This design was run with a modified .lib file in place of the original IHP SG13G2 PDK's. Gate delays, capacitances and power were changed (see the excerpt below), so these are not the results of the original IHP SG13G2. The PDK's .lef, .gds and wire RC files are unchanged.

<file path="src/rtl/saida_de_dados.sv">
// saida_de_dados -- CPU output unit.
//
// Accepts a signed 32-bit word when the control unit strobes OUT, converts its
// magnitude to BCD with a sequential double-dabble (one bit per clock, 32
// clocks), then drives N_DIGITOS active-low 7-segment digits plus a sign digit.
//
// Ports:
//   clock      in   1            system clock, rising edge
//   reset      in   1            asynchronous, active-high
//   OUT        in   1            output request, sampled each rising edge
//   dado       in   32           two's-complement value, sampled with OUT
//   segmentos  out  7*N_DIGITOS  digit k at [7k+6:7k], k=0 units, {g,f,e,d,c,b,a}, active-low
//   sinal      out  7            sign digit, same encoding
//   flag_OUT   out  1            high while a conversion is in progress
//   pronto     out  1            one-cycle pulse when the displays take a new value
module saida_de_dados #(
  parameter int N_DIGITOS = 8
) (
  input  logic                     clock,
  input  logic                     reset,
  input  logic                     OUT,
  input  logic signed [31:0]       dado,
  output logic [7*N_DIGITOS-1:0]   segmentos,
  output logic [6:0]               sinal,
  output logic                     flag_OUT,
  output logic                     pronto
);

  localparam int BCD_W = 4 * N_DIGITOS;

  localparam logic [6:0] SEG_BLANK = 7'b1111111;
  localparam logic [6:0] SEG_MINUS = 7'b0111111;
  localparam logic [6:0] SEG_E     = 7'b0000110;
  localparam logic [6:0] SEG_ZERO  = 7'b1000000;

  function automatic logic [63:0] pow10(input int n);
    logic [63:0] r;
    r = 64'd1;
    for (int i = 0; i < n; i++) r = r * 64'd10;
    return r;
  endfunction

  // Largest displayable magnitude; fits in 32 bits for every legal N_DIGITOS.
  localparam logic [31:0] LIMIT = 32'(pow10(N_DIGITOS) - 64'd1);

  function automatic logic [6:0] seg7(input logic [3:0] d);
    logic [6:0] s;
    case (d)
      4'd0:    s = 7'b1000000;
      4'd1:    s = 7'b1111001;
      4'd2:    s = 7'b0100100;
      4'd3:    s = 7'b0110000;
      4'd4:    s = 7'b0011001;
      4'd5:    s = 7'b0010010;
      4'd6:    s = 7'b0000010;
      4'd7:    s = 7'b1111000;
      4'd8:    s = 7'b0000000;
      4'd9:    s = 7'b0010000;
      default: s = SEG_BLANK;
    endcase
    return s;
  endfunction

  // Double-dabble correction: any nibble >=5 gets +3 so the following shift
  // carries correctly into the next decimal digit.
  function automatic logic [BCD_W-1:0] dabble_adj(input logic [BCD_W-1:0] b);
    logic [BCD_W-1:0] r;
    r = b;
    for (int i = 0; i < N_DIGITOS; i++) begin
      if (b[4*i +: 4] >= 4'd5) r[4*i +: 4] = b[4*i +: 4] + 4'd3;
    end
    return r;
  endfunction

  function automatic logic [7*N_DIGITOS-1:0] reset_display();
    logic [7*N_DIGITOS-1:0] r;
    r = {(7*N_DIGITOS){1'b1}};
    r[6:0] = SEG_ZERO;
    return r;
  endfunction

  typedef enum logic [1:0] {
    OCIOSO   = 2'd0,
    CONVERTE = 2'd1,
    ATUALIZA = 2'd2
  } state_t;

  state_t                   state_q, state_d;
  logic [4:0]               cnt_q, cnt_d;
  logic [31:0]              mag_q, mag_d;
  logic [BCD_W-1:0]         bcd_q, bcd_d;
  logic                     neg_q, neg_d;
  logic                     ovf_q, ovf_d;
  logic                     nz_q, nz_d;
  logic [7*N_DIGITOS-1:0]   seg_q, seg_d;
  logic [6:0]               sinal_q, sinal_d;
  logic                     flag_q, flag_d;
  logic                     pronto_q, pronto_d;

  logic [31:0]              abs_dado;
  logic [BCD_W-1:0]         bcd_adj;
  logic [7*N_DIGITOS-1:0]   seg_new;
  logic                     leading;

  // Magnitude as unsigned: -2^31 wraps to 0x80000000, which is the right value.
  assign abs_dado = dado[31] ? (~dado + 32'd1) : dado;
  assign bcd_adj  = dabble_adj(bcd_q);

  // Display image built from the finished BCD register. Zeros are blanked
  // from the most significant digit down until the first non-zero digit;
  // the units digit is always shown.
  always_comb begin
    seg_new = {(7*N_DIGITOS){1'b1}};
    leading = 1'b1;
    for (int k = N_DIGITOS - 1; k >= 0; k--) begin
      if (ovf_q) begin
        seg_new[7*k +: 7] = SEG_E;
      end else if (leading && (bcd_q[4*k +: 4] == 4'd0) && (k != 0)) begin
        seg_new[7*k +: 7] = SEG_BLANK;
      end else begin
        seg_new[7*k +: 7] = seg7(bcd_q[4*k +: 4]);
        leading = 1'b0;
      end
    end
  end

  always_comb begin
    state_d  = state_q;
    cnt_d    = cnt_q;
    mag_d    = mag_q;
    bcd_d    = bcd_q;
    neg_d    = neg_q;
    ovf_d    = ovf_q;
    nz_d     = nz_q;
    seg_d    = seg_q;
    sinal_d  = sinal_q;
    flag_d   = flag_q;
    pronto_d = 1'b0;

    case (state_q)
      OCIOSO: begin
        if (OUT) begin
          neg_d   = dado[31];
          mag_d   = abs_dado;
          ovf_d   = abs_dado > LIMIT;
          nz_d    = abs_dado != 32'd0;
          bcd_d   = '0;
          cnt_d   = 5'd0;
          flag_d  = 1'b1;
          state_d = CONVERTE;
        end
      end
      CONVERTE: begin
        bcd_d = {bcd_adj[BCD_W-2:0], mag_q[31]};
        mag_d = {mag_q[30:0], 1'b0};
        cnt_d = cnt_q + 5'd1;
        if (cnt_q == 5'd31) state_d = ATUALIZA;
      end
      ATUALIZA: begin
        seg_d    = seg_new;
        sinal_d  = (neg_q && (ovf_q || nz_q)) ? SEG_MINUS : SEG_BLANK;
        pronto_d = 1'b1;
        flag_d   = 1'b0;
        state_d  = OCIOSO;
      end
      default: begin
        flag_d  = 1'b0;
        state_d = OCIOSO;
      end
    endcase
  end

  always_ff @(posedge clock or posedge reset) begin
    if (reset) begin
      state_q  <= OCIOSO;
      cnt_q    <= 5'd0;
      mag_q    <= '0;
      bcd_q    <= '0;
      neg_q    <= 1'b0;
      ovf_q    <= 1'b0;
      nz_q     <= 1'b0;
      seg_q    <= reset_display();
      sinal_q  <= SEG_BLANK;
      flag_q   <= 1'b0;
      pronto_q <= 1'b0;
    end else begin
      state_q  <= state_d;
      cnt_q    <= cnt_d;
      mag_q    <= mag_d;
      bcd_q    <= bcd_d;
      neg_q    <= neg_d;
      ovf_q    <= ovf_d;
      nz_q     <= nz_d;
      seg_q    <= seg_d;
      sinal_q  <= sinal_d;
      flag_q   <= flag_d;
      pronto_q <= pronto_d;
    end
  end

  assign segmentos = seg_q;
  assign sinal     = sinal_q;
  assign flag_OUT  = flag_q;
  assign pronto    = pronto_q;

endmodule

</file>
<file path="config.mk">
export PLATFORM = ihp-sg13g2
export DESIGN_NAME = saida_de_dados
export DESIGN_NICKNAME = d
export VERILOG_FILES = /design/src/rtl/saida_de_dados.sv
export SDC_FILE = /design/constraint.sdc
export NUM_CORES = 1
export LEC_CHECK = 0
export ABC_CLOCK_PERIOD_IN_PS = 2100
export BUFFER_PORTS_ARGS = -buffer_cell sg13g2_buf_2
export CORE_ASPECT_RATIO = 0.6
export CORE_UTILIZATION = 45
export CTS_BUF_LIST = sg13g2_buf_8
export DETAILED_ROUTE_END_ITERATION = 10
export LIB_FILES = /design/modified/sg13g2_stdcell_typ_1p20V_25C.lib
export PLACE_DENSITY = 0.67
export SLEW_MARGIN = 5
export SYNTH_ARGS = -nofsm -noshare
export SYNTH_HDL_FRONTEND = slang
export SYNTH_SLANG_ARGS = --single-unit
</file>
<file path="constraint.sdc">
create_clock -name clock -period 2.1 [get_ports clock]
set_clock_uncertainty 0.15 [all_clocks]
set_input_delay 0.315 -clock clock [delete_from_list [all_inputs] [get_ports clock]]
set_output_delay 0.315 -clock clock [all_outputs]
set_load 0.02 [all_outputs]
</file>
<file path="ihp-sg13g2_excerpts/config.mk">
# Excerpt of ihp-sg13g2/config.mk
# A value set with ?= is a default, which the design's own settings replace.
export DONT_USE_CELLS += \
sg13g2_lgcp_1 \
sg13g2_sighold \
sg13g2_slgcp_1 \
sg13g2_dfrbp_2
export CORE_MARGIN ?= 17.5
export PLACE_DENSITY ?= 0.65
export MIN_ROUTING_LAYER    ?= Metal2
export MAX_ROUTING_LAYER    ?= Metal5
</file>
<file path="ihp-sg13g2_excerpts/tech.lef">
# Excerpt of ihp-sg13g2/lef/sg13g2_tech.lef
LAYER Metal2
  TYPE ROUTING ;
  DIRECTION VERTICAL ;
  PITCH 0.48 ;
  WIDTH 0.20 ;
END Metal2
LAYER Metal3
  TYPE ROUTING ;
  DIRECTION HORIZONTAL ;
  PITCH 0.42 ;
  WIDTH 0.20 ;
END Metal3
LAYER Metal4
  TYPE ROUTING ;
  DIRECTION VERTICAL ;
  PITCH 0.48 ;
  WIDTH 0.20 ;
END Metal4
LAYER Metal5
  TYPE ROUTING ;
  DIRECTION HORIZONTAL ;
  PITCH 0.42 ;
  WIDTH 0.20 ;
END Metal5
# Excerpt of ihp-sg13g2/lef/sg13g2_stdcell.lef
SITE CoreSite
  CLASS CORE ;
  SIZE 0.48 BY 3.78 ;
END CoreSite
</file>
<file path="ihp-sg13g2_excerpts/setRC.tcl">
# Excerpt of ihp-sg13g2/setRC.tcl
# Resistance in kohm and capacitance in pF, per um of wire. Final timing uses extracted values instead.
set_layer_rc -layer Metal2 -resistance 2.53519E-03 -capacitance 1.69121E-04
set_layer_rc -layer Metal3 -resistance 1.54329E-03 -capacitance 1.82832E-04
set_layer_rc -layer Metal4 -resistance 6.31424E-04 -capacitance 1.66454E-04
set_layer_rc -layer Metal5 -resistance 6.84051E-04 -capacitance 8.57431E-05
set_wire_rc -signal -resistance 2.07259E-03 -capacitance 1.73072E-04
set_wire_rc -clock -resistance 2.48603E-03 -capacitance 1.44812E-04
</file>
<file path="ihp-sg13g2_excerpts/modified/cells.lib">
/* Modified .lib (not the original IHP SG13G2 values) */
/* Excerpt of the modified library that the flow read. Cells: for some kinds of gate, the type with
   the most total area after synthesis of run 1. Some cells of the worst setup path after layout of
   run 1 are included. Some of that path's arcs have their delay table, with only the index points
   near the path's slews and loads. Further tables are examples, with their first few index points
   only. Everything else is left out. */
/* /design/modified/sg13g2_stdcell_typ_1p20V_25C.lib (modified) */
library (sg13g2_stdcell_typ_1p20V_25C) {
  delay_model : table_lookup;
  capacitive_load_unit (1,pf);
  leakage_power_unit : "1pW";
  time_unit : "1ns";
  voltage_unit : "1V";
  nom_voltage : 1.2;
  power_lut_template (POWER_7x7ds1) {
    variable_1 : input_transition_time;
    variable_2 : total_output_net_capacitance;
  }
  lu_table_template (TIMING_DELAY_7x7ds1) {
    variable_1 : input_net_transition;
    variable_2 : total_output_net_capacitance;
  }
  power_lut_template (passive_POWER_7x1ds1) {
    variable_1 : input_transition_time;
  }
  cell (sg13g2_a21oi_1) {
    area : 9.072;
    cell_leakage_power : 132.793;
    pin (Y) {
      direction : "output";
      function : "!((A1*A2)+B1)";
      max_capacitance : 0.3;
      timing () {
        related_pin : "A2";
        timing_sense : negative_unate;
        timing_type : combinational;
        cell_rise (TIMING_DELAY_7x7ds1) {
          index_1 ("0.0186, 0.0966, 0.174");
          index_2 ("0.001, 0.0234");
          values ( \
            "0.0296706, 0.100684", \
            "0.0448872, 0.118604", \
            "0.0540734, 0.133637" \
          );
        }
      }
      internal_power () {
        related_pin : "B1";
        rise_power (POWER_7x7ds1) {
          index_1 ("0.0186, 0.0966");
          index_2 ("0.001, 0.0234");
          values ( \
            "0.00227092, 0.00272402", \
            "0.00221073, 0.00247201" \
          );
        }
      }
    }
    pin (A1) {
      direction : "input";
      capacitance : 0.00298378;
    }
    pin (A2) {
      direction : "input";
      capacitance : 0.003019;
    }
    pin (B1) {
      direction : "input";
      capacitance : 0.00284951;
    }
  }
  cell (sg13g2_and2_1) {
    area : 9.072;
    cell_leakage_power : 294.485;
    pin (X) {
      direction : "output";
      function : "(A*B)";
      max_capacitance : 0.3;
      timing () {
        related_pin : "A";
        timing_sense : positive_unate;
        timing_type : combinational;
        cell_rise (TIMING_DELAY_7x7ds1) {
          index_1 ("0.0186, 0.0966");
          index_2 ("0.001, 0.0234");
          values ( \
            "0.0550269, 0.112118", \
            "0.0817444, 0.139643" \
          );
        }
      }
    }
    pin (A) {
      direction : "input";
      capacitance : 0.00205947;
    }
    pin (B) {
      direction : "input";
      capacitance : 0.00205426;
    }
  }
  cell (sg13g2_buf_1) {
    area : 7.2576;
    cell_leakage_power : 225.047;
    pin (X) {
      direction : "output";
      function : "A";
      max_capacitance : 0.3;
    }
    pin (A) {
      direction : "input";
      capacitance : 0.00192388;
    }
  }
  cell (sg13g2_buf_2) {
    area : 9.072;
    pin (X) {
      direction : "output";
      function : "A";
      max_capacitance : 0.6;
      timing () {
        related_pin : "A";
        timing_sense : positive_unate;
        timing_type : combinational;
        cell_fall (TIMING_DELAY_7x7ds1) {
          index_1 ("0.0186, 0.0966");
          index_2 ("0.001, 0.0468");
          values ( \
            "0.0470067, 0.0943774", \
            "0.0749431, 0.123315" \
          );
        }
      }
    }
    pin (A) {
      direction : "input";
      capacitance : 0.00222637;
    }
  }
  cell (sg13g2_dfrbpq_1) {
    area : 48.9888;
    cell_leakage_power : 1061.87;
    pin (Q) {
      direction : "output";
      function : "IQ";
      max_capacitance : 0.3;
      timing () {
        related_pin : "CLK";
        timing_sense : non_unate;
        timing_type : rising_edge;
        cell_rise (TIMING_DELAY_7x7ds1) {
          index_1 ("0.0186, 0.0966");
          index_2 ("0.001, 0.0234, 0.039");
          values ( \
            "0.101603, 0.144011, 0.172167", \
            "0.126024, 0.168806, 0.197037" \
          );
        }
      }
    }
    pin (CLK) {
      direction : "input";
      capacitance : 0.00279738;
      internal_power () {
        rise_power (passive_POWER_7x1ds1) {
          index_1 ("0.0186, 0.0966, 0.174");
          values ( \
            "0.0121515, 0.0117266, 0.0117556" \
          );
        }
      }
    }
    pin (D) {
      direction : "input";
      capacitance : 0.00143382;
    }
    pin (RESET_B) {
      direction : "input";
      capacitance : 0.00513753;
    }
    ff (IQ,IQN) {
      clear : "RESET_B'";
      clocked_on : "CLK";
      next_state : "D";
    }
  }
  cell (sg13g2_inv_1) {
    area : 5.4432;
    cell_leakage_power : 95.7649;
    pin (Y) {
      direction : "output";
      function : "!(A)";
      max_capacitance : 0.3;
      timing () {
        related_pin : "A";
        timing_sense : negative_unate;
        timing_type : combinational;
        cell_rise (TIMING_DELAY_7x7ds1) {
          index_1 ("0.0186, 0.0966, 0.174");
          index_2 ("0.001, 0.0234");
          values ( \
            "0.0137783, 0.0568809", \
            "0.0266884, 0.0853439", \
            "0.0331377, 0.10789" \
          );
        }
      }
    }
    pin (A) {
      direction : "input";
      capacitance : 0.0025807;
    }
  }
  cell (sg13g2_mux2_1) {
    area : 18.144;
    cell_leakage_power : 364.582;
    pin (X) {
      direction : "output";
      function : "(!S*A0)+(S*A1)";
      max_capacitance : 0.3;
      timing () {
        related_pin : "A0";
        timing_sense : positive_unate;
        timing_type : combinational;
        cell_rise (TIMING_DELAY_7x7ds1) {
          index_1 ("0.0186, 0.0966");
          index_2 ("0.001, 0.0234, 0.039");
          values ( \
            "0.0754296, 0.142855, 0.185236", \
            "0.109336, 0.177079, 0.219553" \
          );
        }
      }
    }
    pin (A0) {
      direction : "input";
      capacitance : 0.00322544;
    }
    pin (A1) {
      direction : "input";
      capacitance : 0.00334615;
    }
    pin (S) {
      direction : "input";
      capacitance : 0.00585836;
    }
  }
  cell (sg13g2_nand2_1) {
    area : 7.2576;
    cell_leakage_power : 100.745;
    pin (Y) {
      direction : "output";
      function : "!(A*B)";
      max_capacitance : 0.3;
    }
    pin (A) {
      direction : "input";
      capacitance : 0.00331882;
    }
    pin (B) {
      direction : "input";
      capacitance : 0.00342484;
    }
  }
  cell (sg13g2_nand4_1) {
    area : 10.8864;
    pin (Y) {
      direction : "output";
      function : "!(A*B*C*D)";
      max_capacitance : 0.3;
      timing () {
        related_pin : "B";
        timing_sense : negative_unate;
        timing_type : combinational;
        cell_fall (TIMING_DELAY_7x7ds1) {
          index_1 ("0.174, 0.3294");
          index_2 ("0.0234, 0.039");
          values ( \
            "0.252392, 0.352701", \
            "0.297131, 0.401626" \
          );
        }
      }
    }
    pin (A) {
      direction : "input";
      capacitance : 0.00330168;
    }
    pin (B) {
      direction : "input";
      capacitance : 0.00346189;
    }
    pin (C) {
      direction : "input";
      capacitance : 0.00348343;
    }
    pin (D) {
      direction : "input";
      capacitance : 0.00344924;
    }
  }
  cell (sg13g2_nor2_1) {
    area : 7.2576;
    cell_leakage_power : 111.117;
    pin (Y) {
      direction : "output";
      function : "!(A+B)";
      max_capacitance : 0.3;
    }
    pin (A) {
      direction : "input";
      capacitance : 0.00294946;
    }
    pin (B) {
      direction : "input";
      capacitance : 0.00283149;
    }
  }
  cell (sg13g2_nor3_1) {
    area : 9.072;
    pin (Y) {
      direction : "output";
      function : "!(A+B+C)";
      max_capacitance : 0.3;
      timing () {
        related_pin : "A";
        timing_sense : negative_unate;
        timing_type : combinational;
        cell_rise (TIMING_DELAY_7x7ds1) {
          index_1 ("0.0186, 0.0966, 0.174");
          index_2 ("0.001, 0.0234, 0.039");
          values ( \
            "0.0606456, 0.217726, 0.325592", \
            "0.0808486, 0.239357, 0.347562", \
            "0.0931181, 0.2565, 0.364873" \
          );
        }
      }
    }
    pin (A) {
      direction : "input";
      capacitance : 0.00292065;
    }
    pin (B) {
      direction : "input";
      capacitance : 0.00293159;
    }
    pin (C) {
      direction : "input";
      capacitance : 0.0028118;
    }
  }
  cell (sg13g2_o21ai_1) {
    area : 9.072;
    cell_leakage_power : 191.226;
    pin (Y) {
      direction : "output";
      function : "!((A1+A2)*B1)";
      max_capacitance : 0.3;
      timing () {
        related_pin : "A2";
        timing_sense : negative_unate;
        timing_type : combinational;
        cell_fall (TIMING_DELAY_7x7ds1) {
          index_1 ("0.0186, 0.0966");
          index_2 ("0.001, 0.0234");
          values ( \
            "0.0220205, 0.0748569", \
            "0.0350367, 0.094495" \
          );
        }
      }
      internal_power () {
        related_pin : "B1";
        rise_power (POWER_7x7ds1) {
          index_1 ("0.0186, 0.0966, 0.174");
          index_2 ("0.001, 0.0234");
          values ( \
            "0.00243386, 0.00317192", \
            "0.00221345, 0.00283272", \
            "0.00242654, 0.00262483" \
          );
        }
      }
    }
    pin (A1) {
      direction : "input";
      capacitance : 0.00350641;
    }
    pin (A2) {
      direction : "input";
      capacitance : 0.00347422;
    }
    pin (B1) {
      direction : "input";
      capacitance : 0.00333802;
    }
  }
  cell (sg13g2_or2_1) {
    area : 9.072;
    cell_leakage_power : 145.917;
    pin (X) {
      direction : "output";
      function : "(A+B)";
      max_capacitance : 0.3;
    }
    pin (A) {
      direction : "input";
      capacitance : 0.00209844;
    }
    pin (B) {
      direction : "input";
      capacitance : 0.00195255;
    }
  }
  cell (sg13g2_or4_1) {
    area : 14.5152;
    pin (X) {
      direction : "output";
      function : "(A+B+C+D)";
      max_capacitance : 0.3;
      timing () {
        related_pin : "D";
        timing_sense : positive_unate;
        timing_type : combinational;
        cell_fall (TIMING_DELAY_7x7ds1) {
          index_1 ("0.0186, 0.0966, 0.174, 0.3294");
          index_2 ("0.001, 0.0234, 0.039");
          values ( \
            "0.104131, 0.168305, 0.199308", \
            "0.123266, 0.187702, 0.218424", \
            "0.141006, 0.205737, 0.236685", \
            "0.169288, 0.235182, 0.266342" \
          );
        }
      }
    }
    pin (A) {
      direction : "input";
      capacitance : 0.00219967;
    }
    pin (B) {
      direction : "input";
      capacitance : 0.00212258;
    }
    pin (C) {
      direction : "input";
      capacitance : 0.00209473;
    }
    pin (D) {
      direction : "input";
      capacitance : 0.00202495;
    }
  }
  cell (sg13g2_tiehi) {
    area : 7.2576;
    cell_leakage_power : 129.487;
    pin (L_HI) {
      direction : "output";
      function : "1";
    }
  }
  cell (sg13g2_xnor2_1) {
    area : 14.5152;
    cell_leakage_power : 204.505;
    pin (Y) {
      direction : "output";
      function : "!(A^B)";
      max_capacitance : 0.3;
      timing () {
        related_pin : "A";
        timing_sense : non_unate;
        timing_type : combinational;
        cell_rise (TIMING_DELAY_7x7ds1) {
          index_1 ("0.0186, 0.0966, 0.174");
          index_2 ("0.001, 0.0234");
          values ( \
            "0.0320937, 0.109985", \
            "0.0483433, 0.128964", \
            "0.0584378, 0.145357" \
          );
        }
      }
    }
    pin (A) {
      direction : "input";
      capacitance : 0.00522826;
    }
    pin (B) {
      direction : "input";
      capacitance : 0.00473213;
    }
  }
}
</file>
# results with the modified .lib
-- The excerpt's cells in the synthesized netlist of run 1
- instances and area (cell type ; number ; total area (um^2)):
    dfrbpq_1 ; 133 ; 6515.5
    o21ai_1 ; 204 ; 1850.7
    a21oi_1 ; 100 ; 907.2
    buf_1 ; 124 ; 899.9
    nand2_1 ; 109 ; 791.1
    inv_1 ; 93 ; 506.2
    nor2_1 ; 62 ; 450.0
    xnor2_1 ; 22 ; 319.3
    or2_1 ; 26 ; 235.9
    nor3_1 ; 25 ; 226.8
    nand4_1 ; 11 ; 119.8
    and2_1 ; 11 ; 99.8
    or4_1 ; 6 ; 87.1
    mux2_1 ; 2 ; 36.3
    tiehi ; 1 ; 7.3
    types not in the excerpt (16) ; 186 ; 2070.3
    all cells ; 1115 ; 15123.1

-- Cell delays on the worst setup path of the routed design of run 1
Loads are pin plus wire capacitance. Wire resistance can move a delay away from a plain table lookup.
- path type: in2reg
- arrival at the input port: 0.3150 ns
- arc by arc (cell type ; timing arc ; edge in and out ; wire delay to the input (ns) ; input transition (ns) ; fanout ; load capacitance (pF) ; arc delay (ns)):
    buf_2 ; A to X ; fall to fall ; 0.0000 ; 0.0000 ; 5 ; 0.0201 ; 0.0599
    nor3_1 ; A to Y ; fall to rise ; 0.0001 ; 0.0324 ; 3 ; 0.0160 ; 0.1697
    nand4_1 ; B to Y ; rise to fall ; 0.0002 ; 0.1811 ; 7 ; 0.0342 ; 0.3238
    or4_1 ; D to X ; fall to fall ; 0.0007 ; 0.3221 ; 5 ; 0.0212 ; 0.2271
    or4_1 ; D to X ; fall to fall ; 0.0004 ; 0.0804 ; 6 ; 0.0286 ; 0.1937
    nor4_2 ; C to Y ; fall to rise ; 0.0004 ; 0.0881 ; 1 ; 0.0060 ; 0.1126
    o21ai_1 ; A2 to Y ; rise to fall ; 0.0001 ; 0.0910 ; 1 ; 0.0039 ; 0.0418
    a21oi_1 ; A2 to Y ; fall to rise ; 0.0000 ; 0.0301 ; 1 ; 0.0046 ; 0.0432
- data arrival time: 1.4886 ns
- data required time: 2.0817 ns
- slack: 0.5930 ns

# results with the modified .lib
==> results.json, run 1 <==
{
  "status": "complete, but fails checks",
  "violations": "fanout limit",
  "cts_tree": "built",
  "pin_count": 100,
  "worst_slew_pin_slew_ns": 0.322,
  "mostFrequentLayoutCells": "204 x o21ai_1, 133 x dfrbpq_1, 118 x buf_1, 109 x nand2_1, 100 x a21oi_1",
  "antenna_found_initial": 0,
  "drv_fanout": 1,
  "drt-initial-drc-count": 373,
  "port-buffer-count": 93,
  "gp_congestion": 0.472,
  "nets": 1291,
  "finalHoldViolations": 0,
  "r2r-start": "state_q[1]",
  "placed_area_um2": 15900,
  "routed.top_layer": "Metal5",
  "hold_buffers": 0,
  "grt_max_degree": 17,
  "setup_viol": 0,
  "overflow": 0,
  "fill_cells": 1945,
  "metal2_length_um": 15400,
  "vias_per_cell": 6.25,
  "min-delay-start": "segmentos[21]",
  "path_delay_family": "simple AND/OR/NAND/NOR gates",
  "post-cts-setup-buffer-count": 0,
  "n_tap_cell": 0,
  "cts_buffers": 49,
  "leakage_nw": 2300,
  "track_usage_pct": 8.77,
  "grt_pass1_wl_um": 51500,
  "switching_share_pct": 24.4,
  "path_clk_slew_ns": 0.02,
  "chipWidth_um": 272,
  "timing.slew.headroom_pct": 87.2,
  "synth_warnings": 1,
  "area_delta_synth_final_pct": 13.1,
  "layout_commonest_cell": "o21ai_1",
  "route.metal4.wl_um": 504,
  "cts_max_level": 5,
  "seq_power_share_pct": 44.6,
  "worstSetupStartpoint": "dado[10]",
  "design_area_um2": 17100,
  "rsz0062_at_grt": "no",
  "synth_cell_types": 31,
  "setup_tns_ns": 0,
  "cp-end-kind": "register",
  "cp-start-kind": "input pin",
  "clk_latency_ns": 0.22,
  "drc_errors": 0,
  "cp_max_fo": 7,
  "coreArea_um2": 33000,
  "netlist_area_um2": 15100,
  "path_buf_inv": 1,
  "switchingPower_mw": 2.71,
  "max_cap_violations": 0,
  "period_needed_ns": 1.51,
  "multi_input_area_um2": 7140,
  "critPathArrivalTime_ns": 1.49,
  "slowest_delay_ns": 0.32,
  "synth_seq_area_share_pct": 43.1,
  "report.final.slew_viol_count": 0,
  "timing.final.crit_share_pct": 71.8,
  "fmax_mhz": 664,
  "wl_per_cell_um": 25.0,
  "crit_type": "input pin to register",
  "crit_top_cell": "or4_1",
  "worst_hold_slack_ns": 0.0229,
  "drive_above_1_share_pct": 11.7,
  "cts.repair.resized": 0,
  "cell_internal_pwr_mw": 8.40,
  "grt_pass1_vias": 8155,
  "hold_path.class": "register to register",
  "synth_cells": 1115,
  "dieArea_um2": 48100,
  "rows": 37,
  "drt-total-wl_um": 31500,
  "max-clock-path-buffers": 3,
  "root_buffer": "buf_8",
  "combPwrFrac_pct": 24.7,
  "clkPwrFrac_pct": 30.7,
  "regArea_um2": 6520,
  "ys_ff_latch": 133,
  "start_util_pct": 45.8,
  "syn_area_per_cell_um2": 13.6,
  "crit_slowest_cell": "nand4_1",
  "powerDensity_nw_per_um2": 650,
  "first_pass_iters": 4,
  "ant_nets": 0,
  "cp.required_ns": 2.08,
  "dp_hpwl_um": 24100,
  "num_vias": 7870,
  "antennaDiodeCount": 0,
  "crit_chain": "buf_2, nor3_1, nand4_1, or4_1, or4_1, nor4_2, o21ai_1, a21oi_1",
  "cts_sinks": 133,
  "max-vdd-ir-drop_mv": 12.0,
  "metal3_length_um": 15600,
  "die_y_um": 177
}
## metal layers
metal	vias to the layer above	global-route usage (%)
Metal2	3624	19.5
Metal5	-	0
Metal4	2	0.0634
Metal3	120	15.8
Metal1	4124	-
## cell type report
class	instances	area share (%)
tie	6	0.255
clock inverter	5	0.159
clock buffer	49	6.76
timing repair buffer	212	9.99
multi-input combinational	761	41.8
sequential	133	38.1
inverter	93	2.96
## power by group through the flow
| stage | clock, mW | sequential (mW) | combinational, mW |
|---|---|---|---|
| detailed placement | 0 | 4.96 | 2.69 |
| CTS | 3.43 | 4.94 | 2.71 |
| global placement | 0 | 4.95 | 2.64 |
| finish | 3.41 | 4.95 | 2.75 |
| global route | 3.55 | 5.01 | 3.07 |
| floorplan | 0 | 4.71 | 2.41 |
## worst register-to-register path: stages (launching register included)
cell	delay, ns
dfrbpq_1	0.15
buf_1	0.11
nor2b_1	0.23
nand2_1	0.23
nor4_1	0.19
a21oi_1	0.05
a221oi_1	0.05
a221oi_1	0.03
## cell usage after synthesis
cell	instances	area, µm²
nor2_1	62	450
nand3_1	33	299
o21ai_1	204	1850
a21o_1	9	114
nor2b_1	7	63.5
buf_4	2	29.0
or3_1	5	63.5
nor4_2	3	65.3
a221oi_1	7	102
mux2_1	2	36.3
a21oi_1	100	907
nand2_1	109	791
nor4_1	5	54.4
nand4_1	11	120
a22oi_1	47	510
dfrbpq_1	133	6520
nand2b_1	38	345
buf_8	1	23.6
inv_1	93	506
or2_1	26	236
and2_1	11	99.8
and3_1	5	63.5
or4_1	6	87.1
nand2_2	1	10.9
xor2_1	18	261
tiehi	1	7.26
xnor2_1	22	319
and4_1	1	14.5
buf_1	124	900
nand3b_1	4	50.8
nor3_1	25	227
## metrics by stage
stage / power (mW) / utilization, % / std cells / worst slack [ns]
final: 11.1 / 51.8 / 1259 / 0.593
after global routing: 11.6 / 51.8 / 1259 / 0.575
after CTS: 11.1 / 51.8 / 1259 / 0.676
after detailed placement: 7.65 / 48.2 / 1205 / 0.456
after global placement: 7.60 / 48.2 / 1205 / 0.476
after floorplan: 7.12 / - / 1120 / 0.0457
## final timing paths
check	end	slack, ns	cells after the start
setup / recovery	mag_q[31]	0.59	8
hold / removal	segmentos[21]	0.02	2
setup reg to reg	ovf_q	0.83	7
hold reg to reg	segmentos[21]	0.02	2
max in group asynchronous	mag_q[3]	1.07	5
min in group asynchronous	bcd_q[30]	0.19	2
## registers in the layout, summed over array words and instances (netlist names)
signal and count:
mag_q 32, ovf_q 1, sinal 1, neg_q 1, flag_OUT 1, state_q 2
segmentos 56, nz_q 1, bcd_q 32, cnt_q 5, pronto 1
## cell families (layout without fill, tap and decap cells)
group / after synthesis / after routing / synth area share [%]
compound gates: 367 / 367 / 23.0
xor+xnor: 40 / 40 / 3.84
buf+inv: 220 / 359 / 9.65
flops: 133 / 133 / 43.1
mux: 2 / 2 / 0.240
other cells: 1 / 6 / 0.0480
simple gates: 352 / 352 / 20.1
Power figures use the tool's default switching activity.
==> inputs of run 2 (changes only) <==
Settings changed: ABC_CLOCK_PERIOD_IN_PS 2100 to 1300.
Clock period 2.1 ns to 1.3 ns, I/O delays scaled along.
# results with the modified .lib
==> run 2 against run 1 <==
Against the previous run: cell area increased by 2.8%; clock power increased by 61%; largest cell class unchanged; critical path type unchanged; the flow still finishes with violations (fanout limit); combinational power increased by 69%; first-iteration DRC count increased by 14%; flip-flop and latch count unchanged; global-route usage increased by 0.16 points.
==> results.json, run 2 (synthesis gave the netlist of run 1 again) <==
{
  "status": "complete, but fails checks",
  "violations": "fanout limit",
  "r2r-start": "bcd_q[31]",
  "start_util_pct": 45.8,
  "powerDensity_nw_per_um2": 1030,
  "num_vias": 8145,
  "cts_tree": "built",
  "rsz0062_at_grt": "no",
  "n_tap_cell": 0,
  "design_area_um2": 17600,
  "gp_congestion": 0.472,
  "drt-total-wl_um": 32500,
  "setup_tns_ns": 0,
  "coreArea_um2": 33000,
  "path_clk_slew_ns": 0.02,
  "seq_power_share_pct": 43.9,
  "route.metal4.wl_um": 735,
  "cts_sinks": 133,
  "switching_share_pct": 24.3,
  "clk_latency_ns": 0.21,
  "first_pass_iters": 5,
  "die_y_um": 177,
  "period_needed_ns": 1.24,
  "cts_max_level": 5,
  "drive_above_1_share_pct": 12.2,
  "fill_cells": 1926,
  "cp-start-kind": "input pin",
  "drv_fanout": 1,
  "grt_max_degree": 17,
  "worst_slew_pin_slew_ns": 0.285,
  "grt_pass1_wl_um": 52400,
  "track_usage_pct": 8.93,
  "leakage_nw": 2250,
  "fmax_mhz": 804,
  "mostFrequentLayoutCells": "204 x o21ai_1, 143 x buf_1, 133 x dfrbpq_1, 109 x nand2_1, 101 x buf_2",
  "hold_path.class": "input pin to async pin",
  "rows": 37,
  "antennaDiodeCount": 0,
  "rr_endpoint": "segmentos[10]",
  "combPwrFrac_pct": 25.7,
  "clkPwrFrac_pct": 30.4,
  "place_ws_ns": 0.0132,
  "finalHoldViolations": 0,
  "setup_viol": 0,
  "cts_buffers": 49,
  "ant_nets": 0,
  "crit_type": "input pin to register",
  "metal3_length_um": 16300,
  "placed_area_um2": 16200,
  "nets": 1336,
  "dieArea_um2": 48100,
  "drt-initial-drc-count": 426,
  "largest_reg_flops": 56,
  "layout_commonest_cell": "o21ai_1",
  "drc_errors": 0,
  "port-buffer-count": 93,
  "grt_pass1_vias": 8420,
  "wl_per_cell_um": 24.9,
  "max-clock-path-buffers": 3,
  "reg2reg_depth": 7,
  "metal2_length_um": 15400,
  "overflow": 0,
  "vias_per_cell": 6.25,
  "cp.required_ns": 1.28,
  "max-vdd-ir-drop_mv": 30.6,
  "cp_max_fo": 6,
  "max_cap_violations": 0,
  "area_delta_synth_final_pct": 16.3,
  "cp-end-kind": "register",
  "switchingPower_mw": 4.39,
  "timing.final.crit_share_pct": 95.6,
  "report.final.slew_viol_count": 0,
  "timing.slew.headroom_pct": 88.6,
  "routed.top_layer": "Metal5",
  "root_buffer": "buf_8",
  "reg2reg_slack_ns": 0.13,
  "cell_internal_pwr_mw": 13.7,
  "dp_hpwl_um": 24700,
  "antenna_found_initial": 0,
  "chipWidth_um": 272,
  "critPathArrivalTime_ns": 1.23,
  "pin_count": 100,
  "setup_ws_ns": 0.0569
}
[run 2: cell types whose count changed in the layout (fill, tap and decap cells not counted), sizes merged]
cell	delta
dlygate4sd2	+5
buf	+35
dlygate4sd3	+5
[run 2: worst max-delay path by stage]
stage | from | endpoint | slack, ns
final | dado[17] | mag_q[29] | 0.06
after global routing | bcd_q[20] | segmentos[10] | 0.004
after CTS | dado[22] | mag_q[31] | 0.003
after detailed placement | dado[4] | mag_q[31] | 0.01
after global placement | dado[4] | ovf_q | 0.03
after floorplan | dado[0] | mag_q[31] | 0.03
[run 2: critical path: stages]
cell,delay [ns]
dlygate4sd2_1,0.15
buf_8,0.06
or3_1,0.11
nand2b_1,0.09
or4_1,0.17
or4_1,0.21
buf_1,0.07
o21ai_1,0.06
xor2_1,0.07
o21ai_1,0.03
[run 2: metal layers]
metal   up-vias  track usage (%)
Metal3      164             16.5
Metal5        -                0
Metal4        6                0
Metal2     3746             19.5
Metal1     4229                -
[run 2: timing repair]
action                                 in CTS  in global routing
setup endpoints to repair                   0                  6
resized for setup                           0                 10
hold buffers                               10                  0
setup buffers                               0                  5
endpoints found under the hold margin      10                  0
[run 2: power groups by stage]
stage	clock (mW)	sequential, mW	combinational (mW)
floorplan	0	7.59	3.90
global placement	0	7.94	4.45
detailed placement	0	7.94	4.52
CTS	5.54	7.92	4.58
global route	5.75	8.02	5.15
finish	5.49	7.93	4.64
[run 2: stage by stage]
stage / util [%] / hold WS, ns / std cells / power, mW
after floorplan: - / 0.0177 / 1120 / 11.5
after global placement: 49.0 / 0.0223 / 1237 / 12.4
after detailed placement: 49.0 / 0.0238 / 1237 / 12.5
after CTS: 53.0 / 0.00451 / 1301 / 18.0
after global routing: 53.2 / 0.0188 / 1304 / 18.9
final: 53.2 / 0.0226 / 1304 / 18.1
[run 2: final cells by class]
type,count,area [µm²],share of cell area (%)
timing repair buffer,257,2180,12.4
clock inverter,5,27.2,0.155
clock buffer,49,1160,6.57
sequential,133,6520,37.1
tie,6,43.5,0.248
multi-input combinational,761,7150,40.7
inverter,93,508,2.89
==> inputs of run 3 (changes only) <==
Settings changed: ABC_AREA set to 1, PLACE_DENSITY 0.67 to 0.68, SETUP_SLACK_MARGIN set to 0.5.
# results with the modified .lib
==> run 3 against run 2 <==
Against the previous run: the flow finishes with violations (fanout limit, setup timing); synthesized area fell by 10%; maximum frequency shrank 13%; register-to-register slack lost 0.21 ns; non-clock buffer count up 108; flip-flop and latch count stayed put; clock power about the same; largest power group unchanged.
==> results.json, run 3 <==
{
  "netlist_area_um2": 13500,
  "hold_path.class": "register to register",
  "yosys.area.top_type": "dfrbpq_1",
  "pin_count": 100,
  "synth_cell_types": 33,
  "worst_hold_slack_ns": 0.0229,
  "drt-total-wl_um": 30600,
  "grt_pass1_wl_um": 47400,
  "powerDensity_nw_per_um2": 1120,
  "fill_cells": 1558,
  "cp_max_fo": 2,
  "finalHoldViolations": 0,
  "first_pass_iters": 5,
  "grt_use_metal3_pct": 15.5,
  "worst_slew_pin_slew_ns": 0.188,
  "report.final.slew_viol_count": 0,
  "path_delay_family": "buffers and inverters",
  "crit_type": "input pin to register",
  "grt_busiest_layer": "Metal2",
  "chipWidth_um": 259,
  "ys.flop_type": "dfrbpq_1",
  "fmax_mhz": 696,
  "power.total_mw": 20.3,
  "n_tap_cell": 0,
  "status": "complete, but fails checks",
  "cts_tree": "built",
  "cp.required_ns": 1.28,
  "coreArea_um2": 29600,
  "drt-initial-drc-count": 453,
  "regArea_um2": 6540,
  "drc_errors": 0,
  "antenna_found_initial": 0,
  "timing.final.crit_share_pct": 111,
  "max_cap_violations": 0,
  "setup_viol": 24,
  "crit_chain": "buf_16, nor2_2, nand4_1, buf_1, buf_1, buf_1, buf_1, buf_1, buf_1, buf_1, buf_1, buf_1, buf_1, buf_1, buf_1, buf_2, buf_2, buf_1, buf_1, buf_2, o21ai_1, xnor2_1, nor2_1, o21ai_1",
  "critPathArrivalTime_ns": 1.42,
  "rsz0062_at_grt": "yes",
  "vias_per_cell": 5.74,
  "slowest_delay_ns": 0.11,
  "syn_area_per_cell_um2": 13.9,
  "cts_sinks": 133,
  "synth_warnings": 1,
  "grtUsagemetal4_pct": 0,
  "overflow": 0,
  "drive_above_1_share_pct": 26.1,
  "nets": 1363,
  "max-vdd-ir-drop_mv": 21.5,
  "grt_pass1_vias": 7691,
  "ant_nets": 0,
  "crit_slowest_cell": "nand4_1",
  "area_delta_synth_final_pct": 34.1,
  "path_buf_inv": 18,
  "mostFrequentLayoutCells": "193 x buf_1, 163 x inv_1, 124 x buf_2, 120 x o21ai_1, 118 x dfrbpq_1",
  "die_y_um": 169,
  "clk_latency_ns": 0.21,
  "start_util_pct": 45.8,
  "rows": 35,
  "antennaDiodeCount": 0,
  "yosysTopAreaCellShare_pct": 48.1,
  "layout_commonest_cell": "buf_1",
  "dp_hpwl_um": 21500,
  "port-buffer-count": 93,
  "synth_cells": 977,
  "gp_congestion": 0.479,
  "drv_fanout": 1,
  "cts_max_level": 5,
  "multi_input_area_um2": 5750,
  "max-clock-path-buffers": 3,
  "synth.most_common_cell": "inv_1",
  "cp-start-kind": "input pin",
  "period_needed_ns": 1.44,
  "metal2_usage_pct": 20.9,
  "violations": "fanout limit, setup timing",
  "leakage_nw": 1770,
  "root_buffer": "buf_8",
  "ys_ff_latch": 133,
  "synth_seq_area_share_pct": 48.1,
  "largest_reg_flops": 56,
  "cp-end-kind": "register",
  "wl_per_cell_um": 22.9,
  "synth_common_cells": "180 x inv_1, 133 x dfrbpq_1, 120 x o21ai_1, 110 x nor2_1, 83 x nand2_1",
  "track_usage_pct": 8.97,
  "dieArea_um2": 43900,
  "grt_max_degree": 17,
  "path_clk_slew_ns": 0.02,
  "crit_top_cell": "buf_1",
  "num_vias": 7649,
  "timing.slew.headroom_pct": 92.5,
  "synth.area.top_cells": "dfrbpq_1 48%, o21ai_1 8.0%, inv_1 7.2%",
  "setup_ws_ns": -0.137,
  "cts_buffers": 49
}
## run 3: changes by cell type in the layout (fill, tap and decap cells not counted), moves of 32 or more
cell	before	now
a21oi_1	100	58
nand2_1	109	69
o21ai_1	204	120
nand2b_1	38	6
nor2_2	0	32
buf_1	143	193
inv_1	97	163
## run 3: what timing repair did
item | 4_1_cts | 5_1_grt
pin swaps | 26 | 47
endpoints found under the setup margin | 120 | 131
gates resized for setup | 87 | 128
gates cloned | 0 | 0
setup buffers | 81 | 38
hold buffers | 2 | 0
endpoints found under the hold margin | 2 | 0
## run 3: metrics by stage
stage                     cells  area [µm²]  worst slack (ns)  TNS [ns]  util (%)
final                      1332       18200            -0.137     -1.15      61.4
after global routing       1332       18200            -0.244     -3.94      61.4
after CTS                  1294       17200           -0.0248   -0.0786      58.3
after detailed placement   1156       15100            -0.273     -3.22      50.9
after global placement     1156       15100            -0.214     -2.43      50.9
after floorplan             982       13700            -0.240     -1.42         -
## run 3: final timing paths
path / startpoint / endpoint / slack [ns] / depth (start not counted)
max in group asynchronous: reset / bcd_q[15] / 0.63 / 4
worst max register to register: bcd_q[26] / segmentos[48] / -0.08 / 20
worst min-delay path: cnt_q[4] / cnt_q[4] / 0.02 / 2
min in group asynchronous: reset / bcd_q[28] / 0.10 / 3
worst min register to register: cnt_q[4] / cnt_q[4] / 0.02 / 2
worst max-delay path: dado[0] / mag_q[6] / -0.14 / 24
## run 3: power breakdown
part | total, mW | internal (mW) | switching, mW
sequential | 8.39 | 7.78 | 0.608
combinational | 6.39 | 3.11 | 3.28
clock | 5.48 | 4.19 | 1.30
## run 3: worst register-to-register path, stage delays in order (launching register included)
cell and delay (ns):
dfrbpq_2 0.12, inv_4 0.02, nand3_1 0.13, buf_1 0.08
buf_1 0.05, buf_2 0.05, buf_2 0.05, buf_2 0.05
buf_1 0.04, buf_1 0.05, buf_2 0.06, buf_1 0.04
buf_1 0.04, buf_2 0.05, buf_2 0.05, buf_1 0.04
buf_1 0.05, buf_1 0.05, buf_1 0.05, nand3b_1 0.04
a22oi_1 0.03
## run 3: cell type report
type | instances | area share (%)
flip-flops and latches | 133 | 36.0
multi-input cells | 588 | 31.7
repair buffers | 365 | 19.5
clock buffers | 49 | 6.36
inverters | 185 | 6.05
tie cells | 6 | 0.240
clock inverters | 6 | 0.180
## run 3: cells by family (layout without fill, tap and decap cells)
group	count (synthesis)	after routing	share of synthesized area [%]
AND/OR/NAND/NOR	273	273	16.3
other	1	6	0.0536
AO/OA/AOI/OAI	280	280	20.0
XOR/XNOR	35	35	3.75
flip-flops	133	133	48.1
buffers and inverters	255	605	11.8
## run 3: layer usage
metal / routed length (µm) / vias up / part of all wire [%]
Metal5: 106 / - / 0.35
Metal4: 1030 / 10 / 3.4
Metal3: 14000 / 222 / 46
Metal2: 15500 / 3446 / 51
Metal1: - / 3971 / -
